## src/rtl/neuron_pkg.sv

```systemverilog
// Shared fixed-point constants and the spike event record used by the neuron blocks.
package neuron_pkg;

  localparam int FRAC_BITS = 12;
  localparam logic signed [15:0] ONE  = 16'sd4096;
  localparam logic signed [15:0] HALF = 16'sd2048;

  // Event record at default widths; packed order is {ts, isi, peak}.
  typedef struct packed {
    logic [31:0]        ts;
    logic [31:0]        isi;
    logic signed [15:0] peak;
  } evt_t;

  function automatic int evt_width(input int ts_w, input int data_w);
    return 2 * ts_w + data_w;
  endfunction

endpackage

```

## src/rtl/event_fifo.sv

```systemverilog
// First-word-fall-through FIFO whose head is held in a register, so dout/valid
// come straight from flops. Handshake: a word leaves on a rising edge where
// valid and ready are both high; push succeeds unless full with no pop on the same edge.
module event_fifo #(
  parameter int WIDTH = 80,
  parameter int DEPTH = 8
) (
  input  logic             clk,
  input  logic             rst,
  input  logic             push,
  input  logic [WIDTH-1:0] din,
  output logic             full,
  output logic             empty,
  output logic             valid,
  input  logic             ready,
  output logic [WIDTH-1:0] dout
);

  localparam int AW = $clog2(DEPTH);
  localparam logic [AW:0] DEPTH_C = (AW + 1)'(DEPTH);

  logic [WIDTH-1:0] mem [DEPTH];
  logic [AW-1:0]    wr_ptr, rd_ptr, rd_ptr_n;
  logic [AW:0]      count, count_n, count_after_pop;
  logic             pop, push_ok;
  logic [WIDTH-1:0] head_n;

  assign full    = (count == DEPTH_C);
  assign empty   = (count == '0);
  assign pop     = valid & ready;
  assign push_ok = push & (~full | pop);

  assign rd_ptr_n        = rd_ptr + AW'(pop);
  assign count_after_pop = count - (AW + 1)'(pop);
  assign count_n         = count_after_pop + (AW + 1)'(push_ok);

  // Next head: the incoming word if nothing else remains, otherwise the stored one.
  always_comb begin
    head_n = mem[rd_ptr_n];
    if (count_after_pop == '0) head_n = din;
  end

  always_ff @(posedge clk) begin
    if (push_ok) mem[wr_ptr] <= din;
  end

  always_ff @(posedge clk or negedge rst) begin
    if (!rst) begin
      wr_ptr <= '0;
      rd_ptr <= '0;
      count  <= '0;
      valid  <= 1'b0;
      dout   <= '0;
    end else begin
      if (push_ok) wr_ptr <= wr_ptr + AW'(1);
      rd_ptr <= rd_ptr_n;
      count  <= count_n;
      valid  <= (count_n != '0);
      if (count_n != '0) dout <= head_n;
    end
  end

endmodule

```

## src/rtl/spike_detector.sv

```systemverilog
// Hysteresis spike detector: timestamps rising crossings, tracks the peak and
// queues {ts, isi, peak} events for a valid/ready consumer.
module spike_detector
  import neuron_pkg::*;
#(
  parameter int DATA_W     = 16,
  parameter int TS_W       = 32,
  parameter int FIFO_DEPTH = 8
) (
  input  logic                     clk,
  input  logic                     rst,
  input  logic signed [DATA_W-1:0] v_in,
  input  logic                     v_valid,
  input  logic signed [DATA_W-1:0] th_hi,
  input  logic signed [DATA_W-1:0] th_lo,
  output logic                     evt_valid,
  input  logic                     evt_ready,
  output logic [TS_W-1:0]          evt_ts,
  output logic [TS_W-1:0]          evt_isi,
  output logic signed [DATA_W-1:0] evt_peak,
  output logic [15:0]              spike_count,
  output logic                     overflow,
  output logic                     dbg_state
);

  localparam int EW = evt_width(TS_W, DATA_W);
  localparam logic [0:0] BELOW = 1'b0;
  localparam logic [0:0] ABOVE = 1'b1;

  logic [0:0]               state;
  logic [TS_W-1:0]          ts, rise_ts, prev_rise, isi;
  logic signed [DATA_W-1:0] peak;
  logic                     first;
  logic                     push, drop, fifo_full, fifo_empty;
  logic [EW-1:0]            fifo_din, fifo_dout;

  assign dbg_state = state;

  // The falling sample completes the spike and is never folded into peak.
  assign push     = v_valid && (state == ABOVE) && (v_in < th_lo);
  assign isi      = first ? '0 : rise_ts - prev_rise;
  assign fifo_din = {rise_ts, isi, peak};
  assign drop     = push & fifo_full & ~(~fifo_empty & evt_ready);

  always_ff @(posedge clk or negedge rst) begin
    if (!rst) begin
      state       <= BELOW;
      ts          <= '0;
      rise_ts     <= '0;
      prev_rise   <= '0;
      peak        <= '0;
      first       <= 1'b1;
      spike_count <= '0;
      overflow    <= 1'b0;
    end else begin
      if (drop) overflow <= 1'b1;
      if (v_valid) begin
        ts <= ts + TS_W'(1);
        case (state)
          BELOW: begin
            if (v_in >= th_hi) begin
              state   <= ABOVE;
              rise_ts <= ts;
              peak    <= v_in;
            end
          end
          ABOVE: begin
            if (v_in < th_lo) begin
              // Dropped spikes still advance the ISI reference and the count.
              state     <= BELOW;
              prev_rise <= rise_ts;
              first     <= 1'b0;
              if (spike_count != 16'hFFFF) spike_count <= spike_count + 16'd1;
            end else if (v_in > peak) begin
              peak <= v_in;
            end
          end
          default: state <= BELOW;
        endcase
      end
    end
  end

  event_fifo #(
    .WIDTH (EW),
    .DEPTH (FIFO_DEPTH)
  ) u_fifo (
    .clk   (clk),
    .rst   (rst),
    .push  (push),
    .din   (fifo_din),
    .full  (fifo_full),
    .empty (fifo_empty),
    .valid (evt_valid),
    .ready (evt_ready),
    .dout  (fifo_dout)
  );

  assign {evt_ts, evt_isi, evt_peak} = fifo_dout;

endmodule

```

## config.mk

```make
export PLATFORM = ihp-sg13g2
export DESIGN_NAME = spike_detector
export DESIGN_NICKNAME = d
export VERILOG_FILES = /design/src/rtl/neuron_pkg.sv /design/src/rtl/event_fifo.sv /design/src/rtl/spike_detector.sv
export SDC_FILE = /design/constraint.sdc
export NUM_CORES = 1
export LEC_CHECK = 0
export ABC_AREA = 1
export BUFFER_PORTS_ARGS = -buffer_cell sg13g2_buf_4
export CAP_MARGIN = 0
export CORE_MARGIN = 30
export CORE_UTILIZATION = 35
export CTS_BUF_LIST = sg13g2_buf_2
export DETAILED_ROUTE_END_ITERATION = 12
export SETUP_SLACK_MARGIN = 0.1
export SYNTH_ARGS = -nofsm -noshare
export SYNTH_HDL_FRONTEND = slang
export SYNTH_HIERARCHICAL = 1
export SYNTH_SLANG_ARGS = --single-unit
```

## constraint.sdc

```tcl
create_clock -name clk -period 5 [get_ports clk]
set_input_delay 0.75 -clock clk [delete_from_list [all_inputs] [get_ports clk]]
set_output_delay 0.75 -clock clk [all_outputs]
set_load 0.01 [all_outputs]
```

Word-level counts from Yosys, hierarchy flattened
Memory sizes are Yosys's and may differ from the RTL's.
Index checks and enable logic that the tools add are counted.

storage, ports and cells
  memories kept = 1
  memory bits (writable) = 640
  output and inout port bits = 99
  logic and storage cells = 59
  register bits after elaboration = 222
  bits of input ports = 52

cells by class
  add/sub/neg operators = 7
  reductions and logical operators = 9
  multiplexer cells = 11
  equal/unequal tests = 5
  $lt $le $gt $ge = 3
  bitwise operators = 10

memory list
  memory      words  bits a word  rd ports  clocked after memory_dff  wr ports  line              RTL
  u_fifo.mem  8      80           1         0                         1         event_fifo.sv:22  logic [WIDTH-1:0] mem [DEPTH];

operators with widths
  cell                     number
  $mux W80                 1
  $mux W16                 3
  $add A32 B1 Y32 const B  1
  $mux W32                 1
  $pmux W16 S2             1
  $sub A32 B32 Y32         1
  $add A16 B1 Y16 const B  1
  $ge A16 B16 Y1           1
  $gt A16 B16 Y1           1
  $lt A16 B16 Y1           1
  $ne A16 B16 Y1 const B   1
  $logic_not A4 Y1         2
  $reduce_and A4 Y1        2
  $reduce_and A3 Y1        2
  $and A1 B1 Y1            5
  $add A4 B1 Y4            1
  $eq A4 B4 Y1 const B     1
  $mux W1                  4
  $ne A2 B2 Y1 const B     2
  $not A1 Y1               4
  $reduce_bool A4 Y1       1
  $sub A4 B1 Y4            1
  $add A3 B1 Y3            1
  $add A3 B1 Y3 const B    1
  other kinds (4)          5

Longest topological paths before layout
Gate-level depths: netlist (run 1).

  depth after elaboration = 6
  mapped depth = 39

By module
Netlist (run 1), hierarchy kept.

by module, submodules not included
  module          cells an instance  instances  seq. area each (µm²)  area each (µm²)
  event_fifo      4635               1          35810.8               68740.4
  spike_detector  966                1          6417.5                13371.4

Worst setup path before layout (run 1)
OpenSTA, ideal clock, no wires.

  kind = input to register
  start = input port v_in[1]
  end = register u_fifo.dout[0]
  data arrival time = 3.118 ns
  data required time = 4.878 ns
  setup time = 0.122 ns
  slack = 1.760 ns
  stages on the path = 31
  path through = inv_1 > a22oi_1 > nor3_1 > nand2b_1 > o21ai_1 > o21ai_1 > o21ai_1 > o21ai_1 > nand3_1 > nand4_1 > nand2_1 > nand4_1 > nand2_1 > o21ai_1 > nand2_1 > nor2_1 > buf_1 > buf_1 > buf_1 > nor2b_2 > inv_2 > nor2_2 > nand2_1 > xnor2_1 > nor2_2 > buf_8 > inv_8 > buf_16 > buf_16 > nor2_2 > a21oi_2

between the ends
  word-level cells in the longest chain between the ends = 5

ends and longest elaborated chain
  item                    line                  RTL
  start: declaration      spike_detector.sv:12  input logic signed [DATA_W-1:0] v_in,
  $lt A16 B16 Y1          spike_detector.sv:40  assign push = v_valid && (state == ABOVE) && (v_in < th_lo);
  $logic_and A1 B1 Y1     spike_detector.sv:40
  net push                spike_detector.sv:34  logic push, drop, fifo_full, fifo_empty;
  $and A1 B1 Y1           event_fifo.sv:31      assign push_ok = push & (~full | pop);
  $add A4 B1 Y4           event_fifo.sv:35      assign count_n = count_after_pop + (AW + 1)'(push_ok);
  net u_fifo.count_n[3]   event_fifo.sv:24      logic [AW:0] count, count_n, count_after_pop;
  $reduce_bool A4 Y1      event_fifo.sv:59      if (count_n != '0) dout <= head_n;
  end signal: assignment  event_fifo.sv:59
  end: declaration        event_fifo.sv:16      output logic [WIDTH-1:0] dout

The timed path passes the listed nets, and every way through them passes these cells.
A chain may end at the register's enable or synchronous reset.

Worst setup path after layout (run 1)
  start = input port v_in[0]
  end = memory u_fifo.mem[0][44]

between the ends
  word-level cells in the longest chain between the ends = 5

ends and longest elaborated chain
  item                           line                  RTL
  $lt A16 B16 Y1                 spike_detector.sv:40
  $logic_and A1 B1 Y1            spike_detector.sv:40
  $and A1 B1 Y1                  event_fifo.sv:31
  $mux W1                        event_fifo.sv:44      if (push_ok) mem[wr_ptr] <= din;
  $mux W1 (not written as such)  event_fifo.sv:44
  end: declaration               event_fifo.sv:22

Every way passes these cells.

==> results of run 1 <==
[cell usage after synthesis (all sizes together), types with 3 or more instances]
cell	count	share of area
xor2	5	0.00088
nor2	304	0.031
buf	428	0.066
nor4	4	0.00053
a21oi	168	0.024
xnor2	58	0.010
nor2b	110	0.012
nand2b	14	0.0015
nand3b	3	0.00046
nand4	10	0.0013
and2	7	0.00077
dfrbpq	862	0.51
nand3	662	0.073
inv	807	0.054
nand2	1370	0.12
nor3	27	0.0032
o21ai	735	0.081
a22oi	18	0.0024
[cell type report]
| class | instances | area, sq um |
|---|---|---|
| Fill cell | 15100 | 143000 |
| Clock buffer | 267 | 2420 |
| Clock inverter | 126 | 708 |
| Timing Repair Buffer | 783 | 7020 |
| Inverter | 807 | 4430 |
| Sequential cell | 862 | 42200 |
| Tie cell | 640 | 4640 |
| Multi-Input combinational cell | 3503 | 30100 |
[flip-flops by register name (all words and copies together) (netlist names)]
name	cells
spike_count	16
prev_rise	32
overflow	1
dbg_state	1
peak	16
rise_ts	32
first	1
u_fifo/rd_ptr	3
u_fifo/wr_ptr	3
u_fifo/count	4
u_fifo/valid	1
u_fifo/mem	640
ts	32
u_fifo/dout	80
[worst register-to-register path: cells and delay by family, from the launching register on]
family / cells / stage delay, ns
flip-flops: 1 / 0.32
buffers and inverters: 1 / 0.28
AND/OR/NAND/NOR: 27 / 2.58
AO/OA/AOI/OAI: 2 / 0.12
XOR/XNOR: 1 / 0.16
[cells by family after synthesis]
| family | after synthesis |
|---|---|
| buf+inv | 1235 |
| other cells | 1 |
| compound gates | 925 |
| flops | 862 |
| simple gates | 2515 |
| xor+xnor | 63 |
[layer usage]
layer,GRT usage,wire [um]
Metal2,0.170,86400
Metal3,0.128,80700
Metal4,0.000362,3810
Metal5,0,20
[worst paths after layout]
kind / from / endpoint / slack [ns]
hold / removal: v_in[13] / peak[13]$_DFFE_PN0P_ / 0.17
setup reg to reg: rise_ts[2]$_DFFE_PN0P_ / u_fifo/mem[6][43]$_DFFE_PP_ / 1.43
max in group asynchronous: rst / rise_ts[1]$_DFFE_PN0P_ / 3.48
hold reg to reg: ts[9]$_DFFE_PN0P_ / ts[9]$_DFFE_PN0P_ / 0.29
setup / recovery: v_in[0] / u_fifo/mem[0][44]$_DFFE_PP_ / 1.32
min in group asynchronous: rst / u_fifo/dout[13]$_DFFE_PN0P_ / 0.20
[cells in the final DEF, fill, tap and decap left out, types with 3 or more instances in the layout]
cell / synthesis / layout
nand3_1: 662 / 662
a21oi_2: 80 / 80
xor2_1: 5 / 5
dfrbpq_1: 862 / 862
xnor2_1: 58 / 58
nand2_2: 20 / 20
a21oi_1: 88 / 88
tiehi: 1 / 640
and2_1: 7 / 7
buf_2: 80 / 290
nor4_1: 4 / 4
nor3_1: 24 / 24
inv_1: 795 / 909
o21ai_1: 735 / 735
buf_4: 64 / 156
dlygate4sd3_1: 0 / 11
nand4_1: 10 / 10
nand2_1: 1350 / 1350
buf_8: 40 / 4
nor2_2: 93 / 93
a22oi_1: 18 / 18
nor3_2: 3 / 3
buf_1: 217 / 589
nor2b_1: 108 / 108
nand3b_1: 3 / 3
inv_2: 11 / 23
nand2b_1: 14 / 14
nor2_1: 211 / 211
[power breakdown]
group          internal (mW)  total [mW]  switching (mW)
Clock                   1.13        2.92            1.79
Sequential              13.6        14.4           0.833
Combinational           3.81        10.5            6.70
==> out/summary.txt, run 1 <==
# Taps -> 0
Pre-CTS setup slack -> 0.813 ns
Cells after DPL -> 6584
Largest family of logic cells by synthesized area -> simple AND/OR/NAND/NOR gates
Postcts setup bufs -> 0
Proportion of synthesized chip area in sequential cells -> 0.514
Die span in x -> 544 um
CP delay by family, top -> simple AND/OR/NAND/NOR gates
Post-DP Area -> 88200 sq um
Utilization after layout -> 0.391
Clock period minus worst slack -> 3.68 ns
Post-synthesis xor/xnor area fraction -> 0.0111
Synthesized area per cell -> 14.7 sq um
Slew Limit Fails -> 0
Core box area -> 234000 sq um
Via density per instance -> 5.39
WL per Instance -> 24.5 um
Total GRT Usage -> 0.0737
DRC Markers -> 0
Clk slew on worst S/H paths -> 0.06 ns
Initial DRC Count -> 1592
CP peak stage delay -> 0.57 ns
Clock sinks -> 862
Outcome -> complete, but fails checks
Worst hold path depth -> 3
Hold crit path type -> input port to flip-flop
Crit path max fanout -> 8
Number of port buffers -> 150
TritonCTS clock tree -> done
Diodes inserted -> 0
Total power draw -> 27.8 mW
DRT Pass-1 Iters -> 5
CTS Buf Count -> 254
Std cell rows -> 128
IO Pins -> 151
Fraction of layout cells with a size suffix above 1 -> 0.0962
Cells after Synth -> 5601
Final setup margin -> 1.32 ns
Detailed placement HPWL -> 133000 um
Max_cap viols -> 0
Worst Path Buf+Inv -> 6
Crit path DAT -> 4.31 ns
DRT Wirelength -> 171000 um
YS warnings -> 4
WP data required -> 5.63 ns
Non-filler instance count after layout -> 6988
Clock H-tree levels -> 5
Die height -> 544 um
Number of antenna violations at the first check in global routing -> 1
Area grow syn2layout -> 11.4%
Final net count -> 6903
Violated checks -> fanout limit
Largest net degree at the start of global routing -> 17
GR Overflow Total -> 0
Final setup viols -> 0
Slowest stage cell, crit path -> nor3_1
Yosys reg bits -> 862
Number of global-route vias before repair -> 38.4k
Vias -> 37.7k
Die Area -> 296000 sq um
Number of gates resized after cts -> 0
Synth Cell Area -> 82100 sq um
Clock Path Buffers -> 4
Lkg Pwr -> 9210 nW
Worst-skew pair later-pin latency -> 0.79 ns
Rel. slew slack -> 0.713
Final hold vios -> 0
Clk_skew -> 0.0453 ns
RSZ-0062 raised after global routing -> false
Netlist cell types -> 34
Gp weighted congestion -> 0.506
Design area -> 91500 sq um
Final period util -> 0.736
Hold Buf Count CTS -> 0
Pins over their fanout limit -> 1
Worst setup EP type -> flip-flop
Root Buffer -> buf_2
Total negative slack -> 0 ns
Simple-gate area share of the yosys netlist -> 0.247
Compound-Gate Fraction of Synth Area -> 0.108
Worst setup SP type -> input port
First-pass GRT wire length -> 263000 um
Worst path depth -> 25
Fmax -> 0.272 GHz
PwrDens -> 304 nW/um^2
R2R depth -> 31
Post-synthesis mux area share -> 0
Hold slack -> 0.168 ns
Initial Utilization -> 0.351
CP Class -> input port to flip-flop
Slew @ Worst Pin -> 0.721 ns
Post-synth top flop -> dfrbpq_1
Most common cell on crit path -> o21ai_1
Final antenna-violating net count -> 0
Worst vdd ir -> 0.00809 V
No activity file was read; power rests on OpenSTA's default activity.
==> inputs of run 2 (changes only) <==
==> constraint.sdc (replaced) <==
create_clock -name clk -period 3.5 [get_ports clk]
set_input_delay 0.525 -clock clk [delete_from_list [all_inputs] [get_ports clk]]
set_output_delay 0.525 -clock clk [all_outputs]
set_load 0.01 [all_outputs]
==> run 2 against run 1 <==
The flow still finishes with violations (fanout limit); clock power rose by 47%; largest power group unchanged; critical path type unchanged; via count increased by 1.1%; clock skew up 0.0071 ns; global-route usage rose by 0.12 points; register-to-register slack worse by 1.0 ns; final cell count up 1.4%; highest routed layer unchanged; utilization increased by 0.72 points; non-clock buffer count grew 94; sequential power grew 43%; wire length grew 2.0%.
==> out/summary.txt, run 2 (same netlist as run 1, synthesis figures left out) <==
FILL cells -> 14.8k (-1.4%)
Final net count -> 7000 (+1.4%)
Clock period minus worst slack -> 3.16 ns
Crit path DAT -> 3.80 ns (-0.51 ns)
Worst-skew pair later-pin latency -> 0.80 ns (about the same)
Clock sinks -> 862 (unchanged)
Final period util -> 0.902
Final antenna-violating net count -> 0 (unchanged)
Die span in x -> 544 um (unchanged)
RSZ-0062 raised after global routing -> false
CP peak stage delay -> 0.36 ns (-0.21 ns)
Most common cell on crit path -> o21ai_1
WP data required -> 4.14 ns (-1.49 ns)
Reg-to-Reg Start -> rise_ts[1]$_DFFE_PN0P_
Die height -> 544 um (unchanged)
Die Area -> 296000 sq um (unchanged)
Clk slew on worst S/H paths -> 0.06 ns (about the same)
Multi-input logic area -> 30100 sq um (about the same)
Hold crit path type -> input port to asynchronous set/reset pin
PwrDens -> 432 nW/um^2 (+42%)
Lkg Pwr -> 9170 nW (-0.40%)
Slew @ Worst Pin -> 0.690 ns (-0.0307 ns)
Post-DP Area -> 89600 sq um (+1.6%)
Commonest non-fill, non-tap cell in the layout -> nand2_1
Number of antenna violations at the first check in global routing -> 2 (+1)
# Taps -> 0 (unchanged)
Root Buffer -> buf_2
Number of port buffers -> 150 (unchanged)
TritonCTS clock tree -> done
Initial DRC Count -> 1762 (+11%)
Violated checks -> fanout limit
Clock H-tree levels -> 5 (unchanged)
Diodes inserted -> 0 (unchanged)
Hold slack -> 0.172 ns (+0.00387 ns)
Number of global-route vias before repair -> 38.7k (+0.79%)
Outcome -> complete, but fails checks
Area grow syn2layout -> 13.5%
R2R depth -> 34 (+9.7%)
Slew Limit Fails -> 0 (unchanged)
Register area -> 42200 sq um (about the same)
Via density per instance -> 5.38 (-0.33%)
Rel. slew slack -> 0.725 (+0.0123)
Worst setup SP type -> input port
Top reg by flops -> u_fifo/mem
IO Pins -> 151 (unchanged)
Reg-to-Reg End -> u_fifo/dout[43]$_DFFE_PN0P_
Core box area -> 234000 sq um (unchanged)
GR Overflow Total -> 0 (unchanged)
DRC Markers -> 0 (unchanged)
Fraction of layout cells with a size suffix above 1 -> 0.113 (+0.0170)
Pins over their fanout limit -> 1 (unchanged)
Clock Path Buffers -> 4 (unchanged)
Clk_skew -> 0.0524 ns (+0.00707 ns)
First-pass GRT wire length -> 266000 um (+1.2%)
CP Class -> input port to flip-flop
Largest regs -> u_fifo/mem: 640 flops, u_fifo/dout: 80 flops
Std cell rows -> 128 (unchanged)
Worst vdd ir -> 0.0111 V (+38%)
Final setup viols -> 0 (unchanged)
Initial Utilization -> 0.351 (unchanged)
Final hold vios -> 0 (unchanged)
R2R setup slack -> 0.41 ns (-1.02 ns)
Crit path max fanout -> 8 (unchanged)
DRT Wirelength -> 174000 um (+2.0%)
Most frequent cells in the layout -> nand2_1, inv_1, dfrbpq_1, o21ai_1, nand3_1
Max FFs per register -> 640 (unchanged)
Largest net degree at the start of global routing -> 17 (unchanged)
Max_cap viols -> 0 (unchanged)
Slowest stage cell, crit path -> dlygate4sd3_1
Detailed placement HPWL -> 135000 um (+1.3%)
Worst setup EP type -> flip-flop
Gp weighted congestion -> 0.504 (-0.38%)
Fmax -> 0.317 GHz
WL per Instance -> 24.6 um (+0.59%)
Vias -> 38.1k (+1.1%)
CTS Buf Count -> 257 (+1.2%)
DRT Pass-1 Iters -> 6 (+1)
Design area -> 93200 sq um (+1.9%)
Total GRT Usage -> 0.0749 (+0.00121)
==> run 2: changes by cell type in the layout (fill, tap and decap cells not counted), sizes merged <==
| cell | before | now |
|---|---|---|
| buf | 1039 | 1131 |
| dlygate4sd3 | 11 | 19 |
| inv | 933 | 930 |
==> run 2: worst max-delay path by stage <==
stage	from	endpoint	slack, ns
after global routing	rise_ts[1]$_DFFE_PN0P_	u_fifo/mem[0][41]$_DFFE_PP_	0.09
after detailed placement	v_in[0]	u_fifo/dout[31]$_DFFE_PN0P_	-0.06
after floorplan	v_in[1]	u_fifo/dout[0]$_DFFE_PN0P_	0.49
after global placement	v_in[2]	u_fifo/dout[20]$_DFFE_PN0P_	0.03
final	v_in[2]	u_fifo/dout[31]$_DFFE_PN0P_	0.34
after CTS	rise_ts[1]$_DFFE_PN0P_	u_fifo/mem[1][43]$_DFFE_PP_	0.15
==> run 2: layer usage <==
layer / vias to the layer above / wire length [um] / GRT usage
Metal5: - / 13 / 0
Metal1: 20400 / - / -
Metal3: 660 / 81100 / 0.128
Metal2: 17000 / 88600 / 0.174
Metal4: 2 / 4660 / 0.00140
==> run 2: power by group <==
group,switching [mW],internal [mW],total [mW]
registers,1.25,19.4,20.6
clock network,2.63,1.64,4.28
logic,9.64,5.70,15.3
==> run 2: critical path, delay by kind of cell <==
kind	cells	cell delay [ns]
and+or+nand+nor	15	1.64
AOI/OAI and AO/OA	6	0.45
buffers and inverters	7	1.06
xor gates and xnor gates	1	0.11
==> run 2: timing repair <==
action	4_1_cts	5_1_grt
endpoints found under the hold margin	21	1
resized for setup	2	10
pin swaps	0	1
cloned	0	0
setup buffers	0	8
hold buffers	18	1
endpoints found under the setup margin	5	83
==> run 2: cell type report <==
cell class / instances / area share
flip-flops and latches: 862 / 0.453
multi-input cells: 3503 / 0.323
repair buffers: 877 / 0.0928
tie cells: 640 / 0.0498
inverters: 807 / 0.0475
clock buffers: 273 / 0.0266
clock inverters: 123 / 0.00753
==> run 2: through the flow <==
stage	power, mW	setup TNS [ns]	std cells	worst slack [ns]	utilization
floorplan	31.2	0	6240	0.485	-
global placement	35.7	0	6661	0.0337	0.383
finish	40.3	0	7085	0.342	0.398
CTS	40.3	0	7076	0.155	0.398
global route	42.9	0	7085	0.0859	0.398
detailed placement	36.1	-0.445	6662	-0.0646	0.383
==> inputs of run 3 (changes only) <==
--- a/config.mk
+++ b/config.mk
@@ -15,5 +15,4 @@
 export SETUP_SLACK_MARGIN = 0.1
 export SYNTH_ARGS = -nofsm -noshare
 export SYNTH_HDL_FRONTEND = slang
-export SYNTH_HIERARCHICAL = 1
 export SYNTH_SLANG_ARGS = --single-unit
==> run 3 against run 2 <==
Register-to-register slack better by 0.03 ns; sequential power is 2% lower; the flow still finishes with violations (fanout limit); highest routed layer unchanged; setup slack better by 0.098 ns; hold slack better by 0.061 ns; via count is 7.8% lower; utilization is 1.0 points higher; global-route usage is 0.21 points lower; critical endpoint is now u_fifo.mem[1][43]$_DFFE_PP_.
==> out/summary.txt, run 3 <==
Simple-gate area share of the yosys netlist -> 0.160 (-0.0867)
Initial Utilization -> 0.353 (+0.00175)
Reg-to-Reg Start -> rise_ts[0]$_DFFE_PN0P_
Final setup margin -> 0.440 ns (+0.0978 ns)
Synthesized area per cell -> 15.6 sq um (+6.1%)
R2R depth -> 32 (-5.9%)
Yosys reg bits -> 862 (unchanged)
Final antenna-violating net count -> 0 (unchanged)
CTS Buf Count -> 253 (-1.6%)
Crit path max fanout -> 8 (unchanged)
Final net count -> 6179 (-12%)
Die span in x -> 524 um (-3.8%)
First-pass GRT wire length -> 241000 um (-9.6%)
Lkg Pwr -> 8210 nW (-10%)
Reg-to-Reg End -> u_fifo.mem[1][43]$_DFFE_PP_
Worst setup SP type -> flip-flop
Post-synthesis mux area share -> 0.00289 (+0.00289)
Clock period minus worst slack -> 3.06 ns (-0.0978 ns)
Worst hold path depth -> 8
DRC Markers -> 0 (unchanged)
Commonest non-fill, non-tap cell in the layout -> o21ai_1
Detailed placement HPWL -> 122000 um (-9.8%)
Violated checks -> fanout limit
Final period util -> 0.874 (-0.0279)
Crit path DAT -> 3.70 ns (-0.10 ns)
Share of the synthesized area in the top cell type -> 0.561 (+0.0466)
Largest net degree at the start of global routing -> 17 (unchanged)
Most area-hungry cell type in the Yosys netlist -> dfrbpq_1
PwrDens -> 442 nW/um^2 (+2.2%)
Most common cell on crit path -> nand2_1
Most frequent cells in the layout -> o21ai_1, nand2_1, dfrbpq_1, tiehi, buf_1
Total GRT Usage -> 0.0728 (-0.00210)
Gp weighted congestion -> 0.477 (-5.4%)
Netlist cell types -> 35 (+2.9%)
Largest regs -> u_fifo.mem: 640 flops, u_fifo.dout: 80 flops
GR Overflow Total -> 0 (unchanged)
WP data required -> 4.14 ns (about the same)
Post-synth top flop -> dfrbpq_1
Via density per instance -> 5.61 (+4.4%)
Worst setup EP type -> flip-flop
Clk_skew -> 0.0741 ns (+0.0218 ns)
Total power draw -> 38.5 mW (-4.3%)
Vias -> 35.1k (-7.8%)
Root Buffer -> buf_2
Cells after Synth -> 4840 (-14%)
Top-count cell post-synth -> o21ai_1
Final hold vios -> 0 (unchanged)
Number of global-route vias before repair -> 35.6k (-8.1%)
DRT Wirelength -> 158000 um (-9.3%)
Synth Cell Area -> 75300 sq um (-8.3%)
Initial DRC Count -> 1512 (-14%)
Proportion of synthesized chip area in sequential cells -> 0.561 (+0.0466)
Die Area -> 274000 sq um (-7.4%)
Commonest cells post-synth -> o21ai_1, nand2_1, dfrbpq_1, a21oi_1, buf_1
Clock H-tree levels -> 5 (unchanged)
CP Class -> flip-flop to flip-flop
Max_cap viols -> 0 (unchanged)
R2R setup slack -> 0.44 ns (+0.03 ns)
Rel. slew slack -> 0.826 (+0.101)
Total negative slack -> 0 ns (unchanged)
Max FFs per register -> 640 (unchanged)
Outcome -> complete, but fails checks
Std cell rows -> 122 (-4.7%)
Slowest stage cell, crit path -> nand2_1
Clock sinks -> 862 (unchanged)
Clock Path Buffers -> 4 (unchanged)
Hold EP -> dbg_state$_DFFE_PN0P_
# Taps -> 0 (unchanged)
Hold crit path type -> input port to flip-flop
RSZ-0062 raised after global routing -> false
CP peak stage delay -> 0.31 ns (-0.05 ns)
Slew @ Worst Pin -> 0.437 ns (-0.253 ns)
Beginning of the worst hold path -> th_lo[11]
Top reg by flops -> u_fifo.mem
Pre-CTS setup slack -> 0.0818 ns (+0.146 ns)
Worst vdd ir -> 0.0215 V (+93%)
Area grow syn2layout -> 15.8%
Synth area leaders -> dfrbpq_1, o21ai_1, nand2_1
Number of port buffers -> 150 (unchanged)
Core box area -> 214000 sq um (-8.8%)
Fmax -> 0.327 GHz (+3.2%)
Slew Limit Fails -> 0 (unchanged)
Compound-Gate Fraction of Synth Area -> 0.193 (+0.0845)
Clk slew on worst S/H paths -> 0.06 ns (about the same)
IO Pins -> 151 (unchanged)
WL per Instance -> 25.3 um (+2.6%)
TritonCTS clock tree -> done
Worst-skew pair later-pin latency -> 0.80 ns (about the same)
DRT Pass-1 Iters -> 5 (-1)
YS warnings -> 1 (-3)
Hold slack -> 0.233 ns (+0.0607 ns)
Die height -> 524 um (-3.8%)
Number of antenna violations at the first check in global routing -> 0 (-2)
Pins over their fanout limit -> 1 (unchanged)
Final setup viols -> 0 (unchanged)
Post-synthesis xor/xnor area fraction -> 0.0147 (+0.00351)
Largest family of logic cells by synthesized area -> compound AO/OA/AOI/OAI gates
Fraction of layout cells with a size suffix above 1 -> 0.0888 (-0.0244)
==> run 3: changes by cell type in the layout (fill, tap and decap cells not counted), moves of 70 or more <==
cell      before  now
nand2b_1      14  140
nor2b_1      106   14
nand2_1     1349  895
a22oi_1       18   88
nor2_1       211  338
inv_1        902  424
nor2_2        93   10
a21oi_2       80    0
o21ai_1      735  978
nand3_1      662   91
a21oi_1       88  496
==> run 3: how the worst max path moves through the flow <==
stage	from	end	slack, ns	depth (start not counted)
2_1_floorplan	v_valid	ts[31]$_DFFE_PN0P_	0.54	33
5_1_grt	rise_ts[0]$_DFFE_PN0P_	u_fifo.mem[1][43]$_DFFE_PP_	0.13	32
6_report	rise_ts[0]$_DFFE_PN0P_	u_fifo.mem[1][43]$_DFFE_PP_	0.44	32
4_1_cts	rise_ts[1]$_DFFE_PN0P_	u_fifo.mem[5][46]$_DFFE_PP_	0.27	35
3_3_place_gp	v_in[1]	u_fifo.dout[44]$_DFFE_PN0P_	0.07	26
3_5_place_dp	v_in[1]	u_fifo.dout[42]$_DFFE_PN0P_	0.08	26
==> run 3: critical path, delay by kind of cell, from the launching register on <==
kind | cells | cell delay [ns]
AND/OR/NAND/NOR | 27 | 2.00
buffers and inverters | 2 | 0.35
AO/OA/AOI/OAI | 2 | 0.29
flip-flops | 1 | 0.21
XOR/XNOR | 1 | 0.09
==> run 3: kinds of logic (layout without fill, tap and decap cells) <==
family                    after synthesis  after routing
muxes                                  12             12
xor gates and xnor gates               76             76
and+or+nand+nor                      1559           1559
AOI/OAI and AO/OA                    1575           1575
DFF                                   862            862
other                                   1            642
buffers and inverters                 755           1535
==> run 3: final cells by class <==
type                            count  area (sq um)
Tie cell                          640          4640
Multi-Input combinational cell   3222         27900
Inverter                          336          1920
Clock inverter                    122           686
Clock buffer                      265          2400
Antenna cell                        2          10.9
Sequential cell                   862         42200
Fill cell                       13500        126000
Timing Repair Buffer              812          7440
==> run 3: routing by layer <==
layer	vias to the layer above	track usage	wire length (um)	part of all wire
Metal1	18700	-	-	-
Metal2	15900	0.168	80600	0.51
Metal3	563	0.127	73900	0.47
Metal4	4	0.000180	3660	0.023
Metal5	-	0	39	0.00025
==> run 3: report_power, final <==
group	internal [mW]	total, mW	switching [mW]
Combinational	4.87	14.1	9.24
Sequential	18.8	20.2	1.43
Clock	1.59	4.19	2.59
==> run 3: what timing repair did <==
item                                    4_1_cts  5_1_grt
hold buffers                                 18        2
setup buffers                                 0        2
resized for setup                             0        4
endpoints found under the setup margin        0       26
hold endpoints to repair                     20        3
==> run 3: metrics by stage <==
| step | area (sq um) | std cells | utilization |
|---|---|---|---|
| final | 87200 | 6261 | 0.408 |
| after global placement | 83800 | 5850 | 0.392 |
| after floorplan | 79900 | 5479 | - |
| after global routing | 87200 | 6259 | 0.408 |
| after detailed placement | 83800 | 5850 | 0.392 |
| after CTS | 87100 | 6255 | 0.408 |
